Note: the PDK is modified. The flow below ran on ASAP7 with modified .lib files, in which the cells' delays, pin capacitances and power were randomly rescaled. The results are therefore not those of the original ASAP7. The other PDK files (.lef, .gds, wire RC) are unchanged.

<file path="src/rtl/intc_pkg.sv">
// Shared types and constants for the interrupt controller.
// Covers FSM states, configuration register addresses and the hazard-unit handshake state.
package intc_pkg;

  localparam int unsigned VEC_W = 14;
  localparam int unsigned CFG_W = 16;

  typedef enum logic [1:0] {
    IDLE    = 2'd0,
    REQUEST = 2'd1,
    SERVICE = 2'd2
  } state_e;

  localparam logic [1:0] CFG_ENABLE  = 2'd0;
  localparam logic [1:0] CFG_GLOBAL  = 2'd1;
  localparam logic [1:0] CFG_PENDING = 2'd2;
  localparam logic [1:0] CFG_VBASE   = 2'd3;

  localparam logic [3:0] HCU_STATE_INTERRUPT = 4'h2;

endpackage

</file>
<file path="src/rtl/interrupt_controller_if.sv">
// Configuration register bus of the interrupt controller.
// The master drives the write strobe, address and data; the slave returns combinational read data.
interface interrupt_controller_if;
  import intc_pkg::*;

  logic             cfg_we;
  logic [1:0]       cfg_addr;
  logic [CFG_W-1:0] cfg_wdata;
  logic [CFG_W-1:0] cfg_rdata;

  modport master (output cfg_we, output cfg_addr, output cfg_wdata, input cfg_rdata);
  modport slave  (input cfg_we, input cfg_addr, input cfg_wdata, output cfg_rdata);

endinterface

</file>
<file path="src/rtl/interrupt_controller_prio.sv">
// Fixed-priority encoder for the interrupt controller.
// Reports whether any source is eligible and returns the lowest eligible index.
module irq_priority_encoder #(
  parameter int unsigned NUM_IRQ = 8,
  parameter int unsigned IDX_W   = 3
) (
  input  logic [NUM_IRQ-1:0] eligible,
  output logic               valid,
  output logic [IDX_W-1:0]   index
);

  // Scan from the top down so the lowest set bit is the last one to write index.
  always_comb begin
    valid = |eligible;
    index = '0;
    for (int i = int'(NUM_IRQ) - 1; i >= 0; i--) begin
      if (eligible[i]) index = IDX_W'(i);
    end
  end

endmodule

</file>
<file path="src/rtl/interrupt_controller.sv">
// Edge-detecting, fixed-priority interrupt controller feeding the hazard control unit.
// Holds one request until the hazard unit enters its Interrupt state, then tracks the ISR until reti.
module interrupt_controller
  import intc_pkg::*;
#(
  parameter int unsigned       NUM_IRQ       = 8,
  parameter int unsigned       IRQ_IDX_W     = 3,
  parameter logic [VEC_W-1:0]  VECTOR_BASE   = 14'h0010,
  parameter int unsigned       VECTOR_STRIDE = 4
) (
  input  logic                 clock,
  input  logic                 reset,
  input  logic [NUM_IRQ-1:0]   irq_in,
  interrupt_controller_if.slave cfg,
  input  logic [3:0]           control_state,
  input  logic                 reti,
  output logic                 interrupt,
  output logic [VEC_W-1:0]     interrupt_vector_address,
  output logic                 in_service,
  output logic [IRQ_IDX_W-1:0] active_irq
);

  state_e               state_q, state_d;
  logic [NUM_IRQ-1:0]   irq_prev_q, irq_prev_d;
  logic [NUM_IRQ-1:0]   pending_q, pending_d;
  logic [NUM_IRQ-1:0]   enable_q, enable_d;
  logic                 global_en_q, global_en_d;
  logic [VEC_W-1:0]     vbase_q, vbase_d;
  logic                 interrupt_q, interrupt_d;
  logic [VEC_W-1:0]     vector_q, vector_d;
  logic                 in_service_q, in_service_d;
  logic [IRQ_IDX_W-1:0] active_q, active_d;

  logic [NUM_IRQ-1:0]   rise_c;
  logic [NUM_IRQ-1:0]   eligible_c;
  logic                 elig_valid_c;
  logic [IRQ_IDX_W-1:0] elig_idx_c;
  logic                 unused_cfg_bits;

  assign unused_cfg_bits = ^cfg.cfg_wdata;

  assign rise_c     = irq_in & ~irq_prev_q;
  assign eligible_c = pending_q & enable_q & {NUM_IRQ{global_en_q}};

  irq_priority_encoder #(
    .NUM_IRQ (NUM_IRQ),
    .IDX_W   (IRQ_IDX_W)
  ) u_prio (
    .eligible (eligible_c),
    .valid    (elig_valid_c),
    .index    (elig_idx_c)
  );

  // Register read mux; unused bits read as zero.
  always_comb begin
    cfg.cfg_rdata = '0;
    case (cfg.cfg_addr)
      CFG_ENABLE:  cfg.cfg_rdata = CFG_W'(enable_q);
      CFG_GLOBAL:  cfg.cfg_rdata = CFG_W'(global_en_q);
      CFG_PENDING: cfg.cfg_rdata = CFG_W'(pending_q);
      CFG_VBASE:   cfg.cfg_rdata = CFG_W'(vbase_q);
      default:     cfg.cfg_rdata = '0;
    endcase
  end

  // Next-state logic: FSM, config writes, then edge capture so a new rise always wins a clear.
  always_comb begin
    state_d      = state_q;
    irq_prev_d   = irq_in;
    pending_d    = pending_q;
    enable_d     = enable_q;
    global_en_d  = global_en_q;
    vbase_d      = vbase_q;
    interrupt_d  = interrupt_q;
    vector_d     = vector_q;
    in_service_d = in_service_q;
    active_d     = active_q;

    case (state_q)
      IDLE: begin
        if (elig_valid_c) begin
          active_d    = elig_idx_c;
          vector_d    = VEC_W'(vbase_q + VEC_W'(elig_idx_c) * VEC_W'(VECTOR_STRIDE));
          interrupt_d = 1'b1;
          state_d     = REQUEST;
        end
      end
      REQUEST: begin
        if (control_state == HCU_STATE_INTERRUPT) begin
          interrupt_d           = 1'b0;
          pending_d[active_q]   = 1'b0;
          in_service_d          = 1'b1;
          state_d               = SERVICE;
        end
      end
      SERVICE: begin
        if (reti) begin
          in_service_d = 1'b0;
          state_d      = IDLE;
        end
      end
      default: state_d = IDLE;
    endcase

    if (cfg.cfg_we) begin
      case (cfg.cfg_addr)
        CFG_ENABLE:  enable_d    = cfg.cfg_wdata[NUM_IRQ-1:0];
        CFG_GLOBAL:  global_en_d = cfg.cfg_wdata[0];
        CFG_PENDING: pending_d   = pending_d & ~cfg.cfg_wdata[NUM_IRQ-1:0];
        CFG_VBASE:   vbase_d     = cfg.cfg_wdata[VEC_W-1:0];
        default:     ;
      endcase
    end

    pending_d = pending_d | rise_c;
  end

  always_ff @(posedge clock) begin
    if (reset) begin
      state_q      <= IDLE;
      irq_prev_q   <= '0;
      pending_q    <= '0;
      enable_q     <= '0;
      global_en_q  <= 1'b0;
      vbase_q      <= VECTOR_BASE;
      interrupt_q  <= 1'b0;
      vector_q     <= '0;
      in_service_q <= 1'b0;
      active_q     <= '0;
    end else begin
      state_q      <= state_d;
      irq_prev_q   <= irq_prev_d;
      pending_q    <= pending_d;
      enable_q     <= enable_d;
      global_en_q  <= global_en_d;
      vbase_q      <= vbase_d;
      interrupt_q  <= interrupt_d;
      vector_q     <= vector_d;
      in_service_q <= in_service_d;
      active_q     <= active_d;
    end
  end

  assign interrupt                = interrupt_q;
  assign interrupt_vector_address = vector_q;
  assign in_service               = in_service_q;
  assign active_irq               = active_q;

endmodule

</file>
<file path="src/flat_wrapper.sv">
// flat-port wrapper written by rule: the top's interface ports become plain ports
module interrupt_controller_flat import intc_pkg::*;
#(
  parameter int unsigned       NUM_IRQ       = 8,
  parameter int unsigned       IRQ_IDX_W     = 3,
  parameter logic [VEC_W-1:0]  VECTOR_BASE   = 14'h0010,
  parameter int unsigned       VECTOR_STRIDE = 4
)
  (clock, reset, irq_in, control_state, reti, interrupt, interrupt_vector_address, in_service, active_irq, cfg_cfg_we, cfg_cfg_addr, cfg_cfg_wdata, cfg_cfg_rdata);
  interrupt_controller_if cfg_i ();
  input  logic clock;
  input  logic reset;
  input  logic [NUM_IRQ-1:0] irq_in;
  input  logic [3:0] control_state;
  input  logic reti;
  output logic interrupt;
  output logic [VEC_W-1:0] interrupt_vector_address;
  output logic in_service;
  output logic [IRQ_IDX_W-1:0] active_irq;
  input wire logic [$bits(cfg_i.cfg_we)-1:0] cfg_cfg_we;
  input wire logic [$bits(cfg_i.cfg_addr)-1:0] cfg_cfg_addr;
  input wire logic [$bits(cfg_i.cfg_wdata)-1:0] cfg_cfg_wdata;
  output wire logic [$bits(cfg_i.cfg_rdata)-1:0] cfg_cfg_rdata;
  assign cfg_i.cfg_we = cfg_cfg_we;
  assign cfg_i.cfg_addr = cfg_cfg_addr;
  assign cfg_i.cfg_wdata = cfg_cfg_wdata;
  assign cfg_cfg_rdata = cfg_i.cfg_rdata;
  interrupt_controller #(.NUM_IRQ(NUM_IRQ), .IRQ_IDX_W(IRQ_IDX_W), .VECTOR_BASE(VECTOR_BASE), .VECTOR_STRIDE(VECTOR_STRIDE)) u_core (.clock(clock), .reset(reset), .irq_in(irq_in), .cfg(cfg_i), .control_state(control_state), .reti(reti), .interrupt(interrupt), .interrupt_vector_address(interrupt_vector_address), .in_service(in_service), .active_irq(active_irq));
endmodule
</file>
<file path="config.mk">
export PLATFORM = asap7
export DESIGN_NAME = interrupt_controller_flat
export DESIGN_NICKNAME = d
export VERILOG_FILES = /design/src/rtl/intc_pkg.sv /design/src/rtl/interrupt_controller_if.sv /design/src/rtl/interrupt_controller_prio.sv /design/src/rtl/interrupt_controller.sv /design/src/flat_wrapper.sv
export SDC_FILE = /design/constraint.sdc
export NUM_CORES = 1
export LEC_CHECK = 0
export BUFFER_PORTS_ARGS = -buffer_cell BUFx2_ASAP7_75t_R
export CORE_UTILIZATION = 43
export CORNER = TC
export CTS_BUF_LIST = BUFx8_ASAP7_75t_R
export CTS_CLUSTER_DIAMETER = 25
export DETAILED_ROUTE_END_ITERATION = 7
export PLACE_DENSITY = 0.76
export SLEW_MARGIN = 20
export SYNTH_ARGS = -nofsm -noshare
export SYNTH_HDL_FRONTEND = slang
export SYNTH_SLANG_ARGS = --single-unit
export TC_NLDM_LIB_FILES = /design/modified/asap7sc7p5t_AO_RVT_TT_nldm_211120.lib /design/modified/asap7sc7p5t_INVBUF_RVT_TT_nldm_220122.lib /design/modified/asap7sc7p5t_OA_RVT_TT_nldm_211120.lib /design/modified/asap7sc7p5t_SIMPLE_RVT_TT_nldm_211120.lib /design/modified/asap7sc7p5t_SEQ_RVT_TT_nldm_220123.lib
</file>
<file path="constraint.sdc">
# times in ps, capacitances in fF
create_clock -name clock -period 810 [get_ports clock]
set_input_delay 0 -clock clock [delete_from_list [all_inputs] [get_ports clock]]
set_output_delay 0 -clock clock [all_outputs]
set_load 2 [all_outputs]
</file>
<file path="asap7_excerpts/config.mk">
# From asap7/config.mk (excerpt)
# A value set with ?= is a default, which the design's own settings replace.
export DONT_USE_CELLS          = *x1p*_ASAP7* *xp*_ASAP7*
export DONT_USE_CELLS          += SDF* ICG*
export IO_PLACER_H             ?= M4
export IO_PLACER_V             ?= M5
export PLACE_DENSITY ?= 0.60
export MIN_ROUTING_LAYER       ?= M2
export MIN_CLK_ROUTING_LAYER   ?= M4
export MAX_ROUTING_LAYER       ?= M7
</file>
<file path="asap7_excerpts/tech.lef">
# From asap7/lef/asap7_tech_1x_201209.lef (excerpt)
LAYER M1
  TYPE ROUTING ;
  DIRECTION VERTICAL ;
  PITCH 0.036 ;
  WIDTH 0.018 ;
END M1
LAYER M2
  TYPE ROUTING ;
  DIRECTION HORIZONTAL ;
  WIDTH 0.018 ;
  PITCH 0.045 0.036 ;
END M2
LAYER M3
  TYPE ROUTING ;
  DIRECTION VERTICAL ;
  PITCH 0.036 ;
  WIDTH 0.018 ;
END M3
LAYER M4
  TYPE ROUTING ;
  DIRECTION HORIZONTAL ;
  PITCH 0.048 ;
  WIDTH 0.024 ;
END M4
LAYER M5
  TYPE ROUTING ;
  DIRECTION VERTICAL ;
  PITCH 0.048 ;
  WIDTH 0.024 ;
END M5
LAYER M6
  TYPE ROUTING ;
  DIRECTION HORIZONTAL ;
  PITCH 0.064 ;
  WIDTH 0.032 ;
END M6
LAYER M7
  TYPE ROUTING ;
  DIRECTION VERTICAL ;
  PITCH 0.064 ;
  WIDTH 0.032 ;
  TYPE ROUTING ;
  DIRECTION VERTICAL ;
END M7
# From asap7/lef/asap7sc7p5t_28_R_1x_220121a.lef (excerpt)
SITE asap7sc7p5t
  CLASS CORE ;
  SIZE 0.054 BY 0.270 ;
END asap7sc7p5t
</file>
<file path="asap7_excerpts/setRC.tcl">
# From asap7/setRC.tcl (excerpt)
# Resistance in kohm and capacitance in fF, per um of wire. Final timing uses extracted values instead.
set_layer_rc -layer M2 -resistance 4.62311E-02 -capacitance 1.84542E-01
set_layer_rc -layer M3 -resistance 3.63251E-02 -capacitance 1.53955E-01
set_layer_rc -layer M4 -resistance 2.03083E-02 -capacitance 1.89434E-01
set_layer_rc -layer M5 -resistance 1.93005E-02 -capacitance 1.71593E-01
set_layer_rc -layer M6 -resistance 1.18619E-02 -capacitance 1.76146E-01
set_layer_rc -layer M7 -resistance 1.25311E-02 -capacitance 1.47030E-01
set_wire_rc -signal -resistance 3.23151E-02 -capacitance 1.73323E-01
set_wire_rc -clock -resistance 5.13971E-02 -capacitance 1.44549E-01
</file>
<file path="asap7_excerpts/modified/cells.lib">
/* Modified .lib (not the original ASAP7 values) */
/* An excerpt, not the whole library; the values are the modified ones that the flow read. It holds,
   for a selection of cell families, the type with the most instances after synthesis. It also
   covers part of the worst setup path after layout. Some of that path's arcs have their delay
   table, with only the index points near the path's slews and loads. Of an arc's conditions, only
   those that set its delay on the path are kept. The other tables are samples, cut to their first
   index points. Units and nominal conditions, the same in each file, are given once. Other cells,
   attributes and tables are omitted. */
/* /design/modified/asap7sc7p5t_AO_RVT_TT_nldm_211120.lib (modified) */
library (asap7sc7p5t_AO_RVT_TT_nldm_211120) {
  delay_model : table_lookup;
  capacitive_load_unit (1,ff);
  leakage_power_unit : "1pW";
  time_unit : "1ps";
  voltage_unit : "1V";
  nom_voltage : 0.7;
  lu_table_template (delay_template_7x7_x1) {
    variable_1 : input_net_transition;
    variable_2 : total_output_net_capacitance;
  }
  cell (AO21x1_ASAP7_75t_R) {
    area : 0.08748;
    leakage_power () {
      value : 118.906;
    }
    pin (Y) {
      direction : output;
      function : "(A1 * A2) + (B)";
      timing () {
        related_pin : "A2";
        timing_sense : positive_unate;
        timing_type : combinational;
        cell_rise (delay_template_7x7_x1) {
          index_1 ("20, 40, 80");
          index_2 ("5.76, 11.52, 23.04, 46.08");
          values ( \
            "48.7663, 75.1953, 127.861, 233.094", \
            "53.7892, 80.2349, 132.914, 238.151", \
            "60.3091, 87.0377, 139.735, 244.969" \
          );
        }
      }
      timing () {
        related_pin : "B";
        timing_sense : positive_unate;
        timing_type : combinational;
        when : "(!A1 * A2)";
        cell_rise (delay_template_7x7_x1) {
          index_1 ("80, 160, 320");
          index_2 ("2.88, 5.76");
          values ( \
            "43.3573, 56.7355", \
            "52.172, 65.5169", \
            "63.376, 76.7559" \
          );
        }
      }
    }
    pin (A1) {
      direction : input;
      capacitance : 0.522663;
      rise_capacitance : 0.522663;
      fall_capacitance : 0.51463;
    }
    pin (A2) {
      direction : input;
      capacitance : 0.535819;
      rise_capacitance : 0.535819;
      fall_capacitance : 0.535433;
    }
    pin (B) {
      direction : input;
      capacitance : 0.536493;
      rise_capacitance : 0.530639;
      fall_capacitance : 0.536493;
    }
  }
  cell (AO221x1_ASAP7_75t_R) {
    area : 0.1458;
    pin (Y) {
      direction : output;
      function : "(A1 * A2) + (B1 * B2) + (C)";
      timing () {
        related_pin : "C";
        timing_sense : positive_unate;
        timing_type : combinational;
        when : "(A1 * !A2 * B1 * !B2)";
        cell_fall (delay_template_7x7_x1) {
          index_1 ("10, 20");
          index_2 ("0.72, 1.44");
          values ( \
            "35.4663, 39.6409", \
            "38.3167, 42.5104" \
          );
        }
      }
    }
    pin (A1) {
      direction : input;
      capacitance : 0.443595;
      rise_capacitance : 0.437026;
      fall_capacitance : 0.443595;
    }
    pin (A2) {
      direction : input;
      capacitance : 0.41135;
      rise_capacitance : 0.409268;
      fall_capacitance : 0.41135;
    }
    pin (B1) {
      direction : input;
      capacitance : 0.486766;
      rise_capacitance : 0.486586;
      fall_capacitance : 0.486766;
    }
    pin (B2) {
      direction : input;
      capacitance : 0.455857;
      rise_capacitance : 0.455857;
      fall_capacitance : 0.450641;
    }
    pin (C) {
      direction : input;
      capacitance : 0.452759;
      rise_capacitance : 0.446737;
      fall_capacitance : 0.452759;
    }
  }
}
/* /design/modified/asap7sc7p5t_INVBUF_RVT_TT_nldm_220122.lib (modified) */
library (asap7sc7p5t_INVBUF_RVT_TT_nldm_211120) {
  lu_table_template (delay_template_7x7_x1) {
    variable_1 : input_net_transition;
    variable_2 : total_output_net_capacitance;
  }
  cell (BUFx2_ASAP7_75t_R) {
    area : 0.0729;
    leakage_power () {
      value : 109.141;
    }
    pin (Y) {
      direction : output;
      function : "A";
      timing () {
        related_pin : "A";
        timing_sense : positive_unate;
        timing_type : combinational;
        cell_rise (delay_template_7x7_x1) {
          index_1 ("5, 10, 20");
          index_2 ("1.44, 2.88");
          values ( \
            "13.5399, 16.1908", \
            "14.9612, 17.5564", \
            "17.5441, 20.1569" \
          );
        }
      }
    }
    pin (A) {
      direction : input;
      capacitance : 0.646478;
      rise_capacitance : 0.646478;
      fall_capacitance : 0.646418;
    }
  }
  cell (INVx1_ASAP7_75t_R) {
    area : 0.04374;
    leakage_power () {
      value : 31.2069;
    }
    pin (Y) {
      direction : output;
      function : "!A";
      timing () {
        related_pin : "A";
        timing_sense : negative_unate;
        timing_type : combinational;
        cell_rise (delay_template_7x7_x1) {
          index_1 ("5, 10");
          index_2 ("0.72, 1.44");
          values ( \
            "4.76593, 6.79046", \
            "6.00256, 8.01497" \
          );
        }
      }
    }
    pin (A) {
      direction : input;
      capacitance : 0.743914;
      rise_capacitance : 0.743914;
      fall_capacitance : 0.743576;
    }
  }
}
/* /design/modified/asap7sc7p5t_OA_RVT_TT_nldm_211120.lib (modified) */
library (asap7sc7p5t_OA_RVT_TT_nldm_211120) {
  lu_table_template (delay_template_7x7_x1) {
    variable_1 : input_net_transition;
    variable_2 : total_output_net_capacitance;
  }
  power_lut_template (power_template_7x7_x1) {
    variable_1 : input_transition_time;
    variable_2 : total_output_net_capacitance;
  }
  cell (OA211x2_ASAP7_75t_R) {
    area : 0.11664;
    leakage_power () {
      value : 129.926;
    }
    pin (Y) {
      direction : output;
      function : "(A1 * B * C) + (A2 * B * C)";
      timing () {
        related_pin : "A1";
        timing_sense : positive_unate;
        timing_type : combinational;
        cell_rise (delay_template_7x7_x1) {
          index_1 ("5, 10");
          index_2 ("1.44, 2.88, 5.76");
          values ( \
            "16.411, 19.0227, 23.3833", \
            "17.29, 19.905, 24.2604" \
          );
        }
      }
      internal_power () {
        related_pin : "C";
        when : "(!A1 * A2 * B)";
        rise_power (power_template_7x7_x1) {
          index_1 ("5, 10, 20");
          index_2 ("1.44, 2.88");
          values ( \
            "0.11312, 0.116835", \
            "0.111935, 0.115734", \
            "0.111091, 0.114599" \
          );
        }
      }
    }
    pin (A1) {
      direction : input;
      capacitance : 0.580829;
      rise_capacitance : 0.574916;
      fall_capacitance : 0.580829;
    }
    pin (A2) {
      direction : input;
      capacitance : 0.615121;
      rise_capacitance : 0.614815;
      fall_capacitance : 0.615121;
    }
    pin (B) {
      direction : input;
      capacitance : 0.468636;
      rise_capacitance : 0.468636;
      fall_capacitance : 0.461183;
    }
    pin (C) {
      direction : input;
      capacitance : 0.4813;
      rise_capacitance : 0.4813;
      fall_capacitance : 0.471069;
    }
  }
}
/* /design/modified/asap7sc7p5t_SIMPLE_RVT_TT_nldm_211120.lib (modified) */
library (asap7sc7p5t_SIMPLE_RVT_TT_nldm_211120) {
  lu_table_template (delay_template_7x7_x1) {
    variable_1 : input_net_transition;
    variable_2 : total_output_net_capacitance;
  }
  power_lut_template (power_template_7x7_x1) {
    variable_1 : input_transition_time;
    variable_2 : total_output_net_capacitance;
  }
  cell (AND2x2_ASAP7_75t_R) {
    area : 0.08748;
    leakage_power () {
      value : 89.8716;
    }
    pin (Y) {
      direction : output;
      function : "(A * B)";
      timing () {
        related_pin : "A";
        timing_sense : positive_unate;
        timing_type : combinational;
        cell_rise (delay_template_7x7_x1) {
          index_1 ("5, 10, 20");
          index_2 ("1.44, 2.88");
          values ( \
            "14.1276, 16.7327", \
            "15.0082, 17.6054", \
            "16.6866, 19.2794" \
          );
        }
      }
    }
    pin (A) {
      direction : input;
      capacitance : 0.550992;
      rise_capacitance : 0.550992;
      fall_capacitance : 0.535917;
    }
    pin (B) {
      direction : input;
      capacitance : 0.600007;
      rise_capacitance : 0.599668;
      fall_capacitance : 0.600007;
    }
  }
  cell (FAx1_ASAP7_75t_R) {
    area : 0.20412;
    leakage_power () {
      value : 197.336;
    }
    pin (CON) {
      direction : output;
      function : "(!A * !B) + (!A * !CI) + (!B * !CI)";
      timing () {
        related_pin : "A";
        timing_sense : negative_unate;
        timing_type : combinational;
        cell_rise (delay_template_7x7_x1) {
          index_1 ("5, 10, 20");
          index_2 ("0.72, 1.44, 2.88");
          values ( \
            "14.1834, 18.344, 26.6198", \
            "15.3648, 19.5652, 27.8308", \
            "17.4788, 21.6739, 29.9725" \
          );
        }
      }
    }
    pin (SN) {
      direction : output;
      function : "(A * B * !CI) + (A * !B * CI) + (!A * B * CI) + (!A * !B * !CI)";
    }
    pin (A) {
      direction : input;
      capacitance : 2.39332;
      rise_capacitance : 2.38851;
      fall_capacitance : 2.39332;
    }
    pin (B) {
      direction : input;
      capacitance : 2.61569;
      rise_capacitance : 2.61458;
      fall_capacitance : 2.61569;
    }
    pin (CI) {
      direction : input;
      capacitance : 1.95774;
      rise_capacitance : 1.95491;
      fall_capacitance : 1.95774;
    }
  }
  cell (NAND2x1_ASAP7_75t_R) {
    area : 0.08748;
    leakage_power () {
      value : 78.4625;
    }
    pin (Y) {
      direction : output;
      function : "(!A) + (!B)";
      timing () {
        related_pin : "A";
        timing_sense : negative_unate;
        timing_type : combinational;
        cell_rise (delay_template_7x7_x1) {
          index_1 ("5, 10");
          index_2 ("0.72, 1.44");
          values ( \
            "9.85825, 12.6742", \
            "11.4879, 14.3963" \
          );
        }
      }
      internal_power () {
        related_pin : "B";
        rise_power (power_template_7x7_x1) {
          index_1 ("5, 10, 20");
          index_2 ("0.72, 1.44, 2.88");
          values ( \
            "0.102764, 0.106852, 0.110163", \
            "0.0987215, 0.101924, 0.105629", \
            "0.0947221, 0.0971591, 0.100851" \
          );
        }
      }
    }
    pin (A) {
      direction : input;
      capacitance : 0.950576;
      rise_capacitance : 0.950576;
      fall_capacitance : 0.915812;
    }
    pin (B) {
      direction : input;
      capacitance : 0.950718;
      rise_capacitance : 0.949289;
      fall_capacitance : 0.950718;
    }
  }
  cell (NOR2x1_ASAP7_75t_R) {
    area : 0.08748;
    leakage_power () {
      value : 45.1345;
    }
    pin (Y) {
      direction : output;
      function : "(!A * !B)";
    }
    pin (A) {
      direction : input;
      capacitance : 1.23167;
      rise_capacitance : 1.1854;
      fall_capacitance : 1.23167;
    }
    pin (B) {
      direction : input;
      capacitance : 1.25113;
      rise_capacitance : 1.25113;
      fall_capacitance : 1.24809;
    }
  }
  cell (NOR3x1_ASAP7_75t_R) {
    area : 0.16038;
    pin (Y) {
      direction : output;
      function : "(!A * !B * !C)";
      timing () {
        related_pin : "C";
        timing_sense : negative_unate;
        timing_type : combinational;
        cell_fall (delay_template_7x7_x1) {
          index_1 ("10, 20, 40");
          index_2 ("0.72, 1.44");
          values ( \
            "12.4773, 14.8876", \
            "15.6817, 18.1146", \
            "21.1379, 24.1244" \
          );
        }
      }
    }
    pin (A) {
      direction : input;
      capacitance : 1.61848;
      rise_capacitance : 1.61848;
      fall_capacitance : 1.61469;
    }
    pin (B) {
      direction : input;
      capacitance : 1.5722;
      rise_capacitance : 1.50917;
      fall_capacitance : 1.5722;
    }
    pin (C) {
      direction : input;
      capacitance : 1.5193;
      rise_capacitance : 1.44962;
      fall_capacitance : 1.5193;
    }
  }
  cell (OR3x1_ASAP7_75t_R) {
    area : 0.08748;
    leakage_power () {
      value : 89.8957;
    }
    pin (Y) {
      direction : output;
      function : "(A) + (B) + (C)";
    }
    pin (A) {
      direction : input;
      capacitance : 0.656575;
      rise_capacitance : 0.656575;
      fall_capacitance : 0.654247;
    }
    pin (B) {
      direction : input;
      capacitance : 0.613899;
      rise_capacitance : 0.601335;
      fall_capacitance : 0.613899;
    }
    pin (C) {
      direction : input;
      capacitance : 0.614216;
      rise_capacitance : 0.60048;
      fall_capacitance : 0.614216;
    }
  }
  cell (OR4x1_ASAP7_75t_R) {
    area : 0.10206;
    pin (Y) {
      direction : output;
      function : "(A) + (B) + (C) + (D)";
      timing () {
        related_pin : "D";
        timing_sense : positive_unate;
        timing_type : combinational;
        cell_rise (delay_template_7x7_x1) {
          index_1 ("160, 320");
          index_2 ("0.72, 1.44, 2.88");
          values ( \
            "32.7599, 35.5608, 40.5041", \
            "41.1726, 44.2845, 49.4038" \
          );
        }
      }
    }
    pin (A) {
      direction : input;
      capacitance : 0.661754;
      rise_capacitance : 0.661754;
      fall_capacitance : 0.657673;
    }
    pin (B) {
      direction : input;
      capacitance : 0.612559;
      rise_capacitance : 0.600592;
      fall_capacitance : 0.612559;
    }
    pin (C) {
      direction : input;
      capacitance : 0.608032;
      rise_capacitance : 0.596102;
      fall_capacitance : 0.608032;
    }
    pin (D) {
      direction : input;
      capacitance : 0.629628;
      rise_capacitance : 0.615819;
      fall_capacitance : 0.629628;
    }
  }
  cell (TIELOx1_ASAP7_75t_R) {
    area : 0.04374;
    leakage_power () {
      value : 1.1258;
    }
    pin (L) {
      direction : output;
      function : "0";
    }
  }
  cell (XNOR2x2_ASAP7_75t_R) {
    area : 0.16038;
    leakage_power () {
      value : 222.345;
    }
    pin (Y) {
      direction : output;
      function : "(A * B) + (!A * !B)";
      timing () {
        related_pin : "A";
        timing_sense : positive_unate;
        timing_type : combinational;
        when : "B";
        cell_rise (delay_template_7x7_x1) {
          index_1 ("5, 10");
          index_2 ("1.44, 2.88, 5.76");
          values ( \
            "23.4613, 27.4207, 34.2203", \
            "24.6983, 28.6572, 35.4582" \
          );
        }
      }
    }
    pin (A) {
      direction : input;
      capacitance : 1.245;
      rise_capacitance : 1.23954;
      fall_capacitance : 1.245;
    }
    pin (B) {
      direction : input;
      capacitance : 1.20365;
      rise_capacitance : 1.20365;
      fall_capacitance : 1.06979;
    }
  }
}
/* /design/modified/asap7sc7p5t_SEQ_RVT_TT_nldm_220123.lib (modified) */
library (asap7sc7p5t_SEQ_RVT_TT_nldm_220123) {
  lu_table_template (delay_template_7x7) {
    variable_1 : input_net_transition;
    variable_2 : total_output_net_capacitance;
  }
  power_lut_template (passive_power_template_7x1) {
    variable_1 : input_transition_time;
  }
  cell (DFFHQNx1_ASAP7_75t_R) {
    area : 0.2916;
    leakage_power () {
      value : 176.897;
    }
    pin (QN) {
      direction : output;
      function : "IQN";
      timing () {
        related_pin : "CLK";
        timing_sense : non_unate;
        timing_type : rising_edge;
        cell_rise (delay_template_7x7) {
          index_1 ("10, 20");
          index_2 ("5.76, 11.52, 23.04, 46.08");
          values ( \
            "62.7762, 82.6295, 120.973, 197.233", \
            "65.5145, 85.3675, 123.715, 199.967" \
          );
        }
      }
    }
    pin (CLK) {
      direction : input;
      capacitance : 0.427262;
      rise_capacitance : 0.42702;
      fall_capacitance : 0.427262;
      internal_power () {
        when : "(!D * !QN)";
        fall_power (passive_power_template_7x1) {
          index_1 ("5, 10, 20");
          values ( \
            "0.533668, 0.530477, 0.524991" \
          );
        }
      }
    }
    pin (D) {
      direction : input;
      capacitance : 0.50294;
      rise_capacitance : 0.50294;
      fall_capacitance : 0.500135;
    }
    ff (IQN,IQNN) {
      clocked_on : "CLK";
      next_state : "!D";
    }
  }
}
</file>
# results with the modified .lib
== Word-level counts from Yosys, hierarchy flattened ==
Index checks and enable logic that the tools add are counted.

* Latch bits: 0
* Bits in writable memories: 0
* Memory bits (read-only): 0
* Logic and storage cells: 69
* Register bits: 60
* Output and inout port bits: 35
* Memories kept: 0

* Reductions and logical operators: 13
* $add $sub $neg: 1
* Bitwise logic cells: 9
* Muxes and demuxes: 25
* Shift operators: 0
* Multiply operators: 0
* Magnitude comparators: 2
* Div/mod/pow operators: 0
* Equality and inequality tests: 9

{| class="wikitable"
|+ Operator list
! kind !! count
|-
| 16-bit case mux with 4 select lines || 1
|-
| 8-bit AND || 5
|-
| 8-bit two-way mux || 4
|-
| 3-bit two-way mux || 8
|-
| 8-bit NOT || 3
|-
| 14-bit by 5-bit adder with 14-bit output || 1
|-
| 3-bit AND reduction || 3
|-
| 8-bit OR || 1
|-
| 2-bit AND reduction || 4
|-
| 8-bit OR reduction || 1
|-
| 2-bit equality test, second input constant || 3
|-
| 2-bit two-way mux || 3
|-
| 2-bit case mux with 3 select lines || 1
|-
| 1-bit two-way mux || 5
|-
| 2-bit by 1-bit equality test with 1-bit output, second input constant || 2
|-
| 4-bit by 2-bit equality test with 1-bit output, second input constant || 1
|-
| 2-bit zero test || 2
|-
| 3-bit by 4-bit less-than comparator with 1-bit output, second input constant || 1
|-
| 2-bit by 1-bit inequality test with 1-bit output, second input constant || 2
|-
| 1-bit case mux with 2 select lines || 2
|-
| 2-bit nonzero test || 2
|-
| 1-bit demux with 3-bit select || 1
|-
| 3-bit by 1-bit greater-or-equal comparator with 1-bit output, second input constant || 1
|-
| 2-bit inequality test, second input constant || 1
|-
| 1-bit logical AND || 1
|}

== Longest topological paths before layout ==
* Depth in word-level cells: 12
* Depth in mapped cells: 10
* Depth with buffers taken out: 8

== Hierarchy ==
From an unflattened synthesis, not the netlist that was laid out.

* Cell total of the unflattened synthesis: 392
* Area total of the unflattened synthesis: 47.458 um2

{| class="wikitable"
|+ Modules (own cells, without submodules)
! module !! area each (um2) !! seq. area each (um2) !! times used !! cells an instance
|-
| interrupt_controller || 46.029 || 17.496 || 1 || 375
|-
| irq_priority_encoder || 1.429 || 0.000 || 1 || 17
|}

== Worst setup path after synthesis ==
OpenSTA, ideal clock, no wires.

* Kind: flip-flop to flip-flop
* Start: register u_core.pending_q[4]
* End: register u_core.vector_q[7], in the netlist u_core.interrupt_vector_address[7]
* Required time: 806.0 ps
* Arrival: 272.8 ps
* Stages on the path, launching flop included: 10
* Setup time: 4.0 ps
* Path slack: 533.3 ps
* Period minus slack after synthesis: 276.7 ps
* Cells stage by stage: DFFHQNx1 OAI22x1 OR5x1 AOI211x1 AOI221x1 OA211x2 BUFx6f OR3x1 AO32x1 BUFx3

* Longest elaborated chain between the ends: 8
* Elaborated cells on any way between the ends: 10
* Those cells by class: 1 x add/sub; 5 x mux; 2 x bitwise; 2 x reduce/logical

{| class="wikitable"
|+ RTL lines
! what !! line !! source
|-
| start, declared || interrupt_controller.sv:25 || <nowiki>logic [NUM_IRQ-1:0] pending_q, pending_d;</nowiki>
|-
| start signal, assigned || interrupt_controller.sv:133 || <nowiki>pending_q <= pending_d;</nowiki>
|-
| 8-bit AND * (2 in series) || interrupt_controller.sv:43 || <nowiki>assign eligible_c = pending_q & enable_q & {NUM_IRQ{global_en_q}};</nowiki>
|-
| 3-bit two-way mux (5 in series) || interrupt_controller_prio.sv:17 || <nowiki>if (eligible[i]) index = IDX_W'(i);</nowiki>
|-
| 14-bit by 5-bit adder with 14-bit output || interrupt_controller.sv:83 || <nowiki>vector_d = VEC_W'(vbase_q + VEC_W'(elig_idx_c) * VEC_W'(VECTOR_STRIDE));</nowiki>
|-
| end signal, assigned || interrupt_controller.sv:138 || <nowiki>vector_q <= vector_d;</nowiki>
|-
| end, declared || interrupt_controller.sv:30 || <nowiki>logic [VEC_W-1:0] vector_q, vector_d;</nowiki>
|}

Every way passes the cells marked *; elsewhere a longest branch is shown, timed or not.
A chain may end at the register's enable or synchronous reset.

== Final worst setup path ==
* Start: register u_core.global_en_q
* End: register u_core.vector_q[8], in the netlist u_core.interrupt_vector_address[8]

* Longest elaborated chain between the ends: 10
* Elaborated cells on any way between the ends: 12
* Those cells by class: 1 x add/sub; 8 x mux; 1 x bitwise; 2 x reduce/logical

{| class="wikitable"
|+ RTL lines
! what !! line !! source
|-
| start, declared || interrupt_controller.sv:27 || <nowiki>logic global_en_q, global_en_d;</nowiki>
|-
| start signal, assigned || interrupt_controller.sv:135 || <nowiki>global_en_q <= global_en_d;</nowiki>
|-
| 8-bit AND * || interrupt_controller.sv:43 ||
|-
| 3-bit two-way mux (8 in series) || interrupt_controller_prio.sv:17 ||
|-
| 14-bit by 5-bit adder with 14-bit output || interrupt_controller.sv:83 ||
|}

Marks and branches as above.

== Use of the excerpt's cells after synthesis ==
{| class="wikitable"
|+ Cells by type
! cell !! count !! area (um2)
|-
| DFFHQNx1 || 60 || 17.496
|-
| INVx1 || 48 || 2.100
|-
| NAND2x1 || 41 || 3.587
|-
| OA211x2 || 38 || 4.432
|-
| BUFx2 || 36 || 2.624
|-
| AO21x1 || 26 || 2.274
|-
| OR3x1 || 22 || 1.925
|-
| AND2x2 || 16 || 1.400
|-
| NOR2x1 || 16 || 1.400
|-
| OR4x1 || 5 || 0.510
|-
| XNOR2x2 || 3 || 0.481
|-
| FAx1 || 1 || 0.204
|-
| NOR3x1 || 1 || 0.160
|-
| AO221x1 || 1 || 0.146
|-
| TIELOx1 || 1 || 0.044
|-
| types not in the excerpt (23) || 83 || 10.439
|-
| all cells || 398 || 49.222
|}

== Cell delays on the worst setup path of the routed design ==
With extracted wires. A load is pins plus wire; the timer also models wire resistance, so a delay can differ from the table's value at that load.

* Kind: flip-flop to flip-flop
* Launch clock arrival: 41.0 ps

{| class="wikitable"
|+ Arcs
! cell !! timing arc !! transitions !! wire delay to the input (ps) !! input slew (ps) !! fanout !! load capacitance (fF) !! arc delay (ps)
|-
| DFFHQNx1 || CLK -> QN || rise -> rise || 0.0 || 11.1 || 16 || 14.27 || 90.7
|-
| AO21x1 || B -> Y || rise -> rise || 1.8 || 117.3 || 5 || 5.00 || 57.1
|-
| AO21x1 || A2 -> Y || rise -> rise || 0.4 || 57.5 || 24 || 19.71 || 117.4
|-
| OR4x1 || D -> Y || rise -> rise || 6.0 || 217.7 || 1 || 1.50 || 38.9
|-
| NOR3x1 || C -> Y || rise -> fall || 0.1 || 16.3 || 1 || 0.50 || 13.8
|-
| AO221x1 || C -> Y || fall -> fall || 0.0 || 13.8 || 1 || 0.56 || 35.6
|}

* Arrival: 402.9 ps
* Required time: 845.4 ps
* Path slack: 442.6 ps

# results with the modified .lib
==> results.cfg <==
[timing]
worst_slew_margin_rel = 0.319
slew_violations = 0
period_share = 0.454
timing.final.setup_violations = 0
rsz0062_at_grt = no
max_freq_ghz = 2.72
setup_tns_ps = 0
finalWorstPathRequiredPeriod_ps = 367
worst_pin_slew_ps = 218
finClkSkew_ps = 2.75
hold_viol_final = 0

[status]
run_status = finished, final reports clean

[place]
place.gp.congestion = 0.604
port-buffer-count = 64
dp_hpwl_um = 772
post_dp_cell_area_um2 = 53.0

[floorplan]
design.core.area_um2 = 112
floorplan.die_area_um2 = 161
ioPinCount = 69
die_height_um = 12.7
die_w_um = 12.7
start_util = 0.439
rows = 39

[layout]
nets = 525
design_area_um2 = 59.0
fillerInstances = 574
layout-drive-gt1-share = 0.445
layout_overhead_on_the_synthesized_area_pct = 19.9
insertedDiodeCount = 0

[logic_synthesis]
synth_cell_type_count = 38
synth-compound-area-share = 0.282
synth-warning-count = 1
synth.ff_latch_count = 60
ys_seq_area_frac = 0.355
yosys.area_share.adder = 0.00415
synth_comb_area_leader = compound AO/OA/AOI/OAI gates
synth_cells = 398
avgSynthCellArea_um2 = 0.124
synth_simple_gate_area_frac = 0.235
synth_area_um2 = 49.2
synth_xor_xnor_area_share = 0.0130

[route]
wl_m4_um = 98
post_drt_via_cell_ratio = 6.89
route.layer.m2.wl_um = 393
detail_route.first_pass.iterations = 4
dr_total_vias = 3939
detail-route-antenna-nets = 0
post-route-drc-count = 0
routedWlPerCell_um = 1.85
detailroute.wirelength.m3_um = 516
top_layer_used = M5
dr.first_iter.drc_count = 54
route.final.wire_length_um = 1060

[worst_setup_path]
rr_worst_depth = 5
worst-r2r-setup-slack_ps = 443
cp-start-kind = flip-flop
worst-endpoint-required_ps = 845
r2r-start = u_core.global_en_q
arrival_worst_endpoint_ps = 403
setup.worst_path.class = flip-flop to flip-flop
critical_path_maximum_fanout = 24
reg2reg_to = u_core.interrupt_vector_address[8]
cp-startpoint = u_core.global_en_q
end_kind = flip-flop

[cts]
cts_root_buf = BUFx8_ASAP7_75t_R
cts.clk_slew.worst_paths_ps = 11
worstSkewPairLatency_ps = 42
cts-buffers-inserted = 9
tritoncts_clock_tree = built
cts_num_sinks = 60
h_tree_levels = 3
clock_tree.buffer_depth = 2

[worst_hold_path]
min-delay-path-class = primary input to flip-flop
min_delay_worst_endpoint = u_core.pending_q[6]
worstHoldStart = irq_in[6]
instance_count_along_the_most_critical_hold_path = 3

[power_and_ir_drop]
p_per_area_nw_per_um2 = 3000
vdd_drop_max_uv = 1150
static-leakage-power_nw = 42.6

[global_route]
number_of_global_route_vias_before_repair = 3727
grt-ovfl-total = 0
grt_start_max_net_pins = 42
global_route.usage.total = 0.0809
grt_pass1_wl_um = 1720

[flow_run]
max_capacitance_violation_count = 0
[stage by stage]
step | util | total power, mW | setup WS, ps | cells | hold WS, ps
after floorplan | - | 0.113 | 533 | 399 | 3.54
after global placement | 0.473 | 0.117 | 449 | 501 | 17.6
after detailed placement | 0.473 | 0.117 | 447 | 501 | 17.6
after CTS | 0.526 | 0.177 | 448 | 571 | 0.0263
after global routing | 0.527 | 0.182 | 430 | 572 | 0.835
final | 0.527 | 0.177 | 443 | 572 | 1.99
[registers in the layout (all words and copies together) (netlist names)]
signal	cells
u_core.pending_q	8
u_core.vbase_q	14
u_core.irq_prev_q	8
u_core.interrupt	1
u_core.active_irq	3
u_core.interrupt_vector_address	14
u_core.state_q	2
u_core.global_en_q	1
u_core.in_service	1
u_core.enable_q	8
[report_power, final]
part           switching (mW)  internal [mW]  total, mW
logic                  0.0157         0.0100     0.0257
registers             0.00618         0.0872     0.0934
clock network          0.0326         0.0251     0.0576
total                  0.0544          0.122      0.177
[cells in the mapped netlist]
cell type              n  share of area
AND2x2_ASAP7_75t_R    16          0.028
AND3x1_ASAP7_75t_R     7          0.012
AND4x1_ASAP7_75t_R     4         0.0083
AND5x1_ASAP7_75t_R     1         0.0024
AO211x2_ASAP7_75t_R    2         0.0095
AO21x1_ASAP7_75t_R    26          0.046
AO221x1_ASAP7_75t_R    1         0.0030
AO32x1_ASAP7_75t_R    14          0.033
AOI211x1_ASAP7_75t_R   9          0.032
AOI21x1_ASAP7_75t_R    3         0.0071
AOI221x1_ASAP7_75t_R   1         0.0041
BUFx2_ASAP7_75t_R     36          0.053
BUFx3_ASAP7_75t_R      2         0.0036
BUFx6f_ASAP7_75t_R     2         0.0059
BUFx8_ASAP7_75t_R      1         0.0036
DFFHQNx1_ASAP7_75t_R  60           0.36
FAx1_ASAP7_75t_R       1         0.0041
INVx1_ASAP7_75t_R     48          0.043
NAND2x1_ASAP7_75t_R   41          0.073
NOR2x1_ASAP7_75t_R    16          0.028
NOR3x1_ASAP7_75t_R     1         0.0033
OA211x2_ASAP7_75t_R   38          0.090
OA21x2_ASAP7_75t_R     7          0.015
OA22x2_ASAP7_75t_R     5          0.015
OA31x2_ASAP7_75t_R     1         0.0044
OA33x2_ASAP7_75t_R     1         0.0030
OAI21x1_ASAP7_75t_R    6          0.014
OAI22x1_ASAP7_75t_R    2         0.0059
OR2x2_ASAP7_75t_R      6          0.011
OR2x4_ASAP7_75t_R      1         0.0024
OR3x1_ASAP7_75t_R     22          0.039
OR4x1_ASAP7_75t_R      5          0.010
OR4x2_ASAP7_75t_R      3         0.0071
OR5x1_ASAP7_75t_R      3         0.0071
OR5x2_ASAP7_75t_R      1         0.0027
TIELOx1_ASAP7_75t_R    1        0.00089
XNOR2x2_ASAP7_75t_R    3         0.0098
XOR2x2_ASAP7_75t_R     1         0.0033
[cell type report]
cell class	instances	area, um^2	area share
Clock buffer	9	1.57	0.0267
Clock inverter	6	0.335	0.00568
Inverter	48	2.10	0.0356
Multi-Input combinational cell	248	26.3	0.446
Sequential cell	60	17.5	0.296
Tap cell	78	2.27	0.0385
Tie cell	2	0.0875	0.00148
Timing Repair Buffer	121	8.84	0.150
[worst max-delay path by stage]
stage | endpoint | slack, ps | depth (start not counted)
4_1_cts | u_core.interrupt_vector_address[8] | 448 | 5
6_report | u_core.interrupt_vector_address[8] | 443 | 5
2_1_floorplan | u_core.interrupt_vector_address[7] | 533 | 9
3_3_place_gp | u_core.interrupt_vector_address[11] | 449 | 5
3_5_place_dp | u_core.interrupt_vector_address[11] | 447 | 5
5_1_grt | u_core.interrupt_vector_address[8] | 430 | 5
[worst max-delay path, stage by stage (launching register included)]
cell,delay [ps]
DFFHQNx1_ASAP7_75t_R,91
AO21x1_ASAP7_75t_R,57
AO21x1_ASAP7_75t_R,117
OR4x1_ASAP7_75t_R,39
NOR3x1_ASAP7_75t_R,14
AO221x1_ASAP7_75t_R,36
[cell usage in the layout (no fill, tap or decap), types with 2 or more instances in the layout]
cell	synthesis	final
AND2x2_ASAP7_75t_R	16	16
AND3x1_ASAP7_75t_R	7	7
AND4x1_ASAP7_75t_R	4	4
AO211x2_ASAP7_75t_R	2	2
AO21x1_ASAP7_75t_R	26	26
AO32x1_ASAP7_75t_R	14	14
AOI211x1_ASAP7_75t_R	9	9
AOI21x1_ASAP7_75t_R	3	3
BUFx2_ASAP7_75t_R	36	120
BUFx8_ASAP7_75t_R	1	9
DFFHQNx1_ASAP7_75t_R	60	60
INVx1_ASAP7_75t_R	48	49
INVx2_ASAP7_75t_R	0	5
NAND2x1_ASAP7_75t_R	41	41
NOR2x1_ASAP7_75t_R	16	16
OA211x2_ASAP7_75t_R	38	38
OA21x2_ASAP7_75t_R	7	7
OA22x2_ASAP7_75t_R	5	5
OAI21x1_ASAP7_75t_R	6	6
OAI22x1_ASAP7_75t_R	2	2
OR2x2_ASAP7_75t_R	6	6
OR3x1_ASAP7_75t_R	22	22
OR4x1_ASAP7_75t_R	5	5
OR4x2_ASAP7_75t_R	3	3
OR5x1_ASAP7_75t_R	3	3
TIELOx1_ASAP7_75t_R	1	2
XNOR2x2_ASAP7_75t_R	3	3
[layer usage]
| metal | vias up | track usage |
|---|---|---|
| M7 | - | 0 |
| M6 | 0 | 0 |
| M5 | 0 | 0.0318 |
| M4 | 60 | 0.0256 |
| M3 | 232 | 0.161 |
| M2 | 2084 | 0.177 |
| M1 | 1563 | - |
[timing repair]
item / 4_1_cts / 5_1_grt
hold buffers: 55 / 1
endpoints found under the hold margin: 40 / 2
setup buffers: 0 / 0
resized for setup: 0 / 0
[kinds of logic (layout without fill, tap and decap cells)]
group,count (synthesis),count (layout)
flip-flops,60,60
AO/OA/AOI/OAI,116,116
XOR/XNOR,4,4
other,1,2
buffers and inverters,89,184
adder cells (fa/ha/maj),1,1
AND/OR/NAND/NOR,127,127
(Power assumes the default switching activity.)
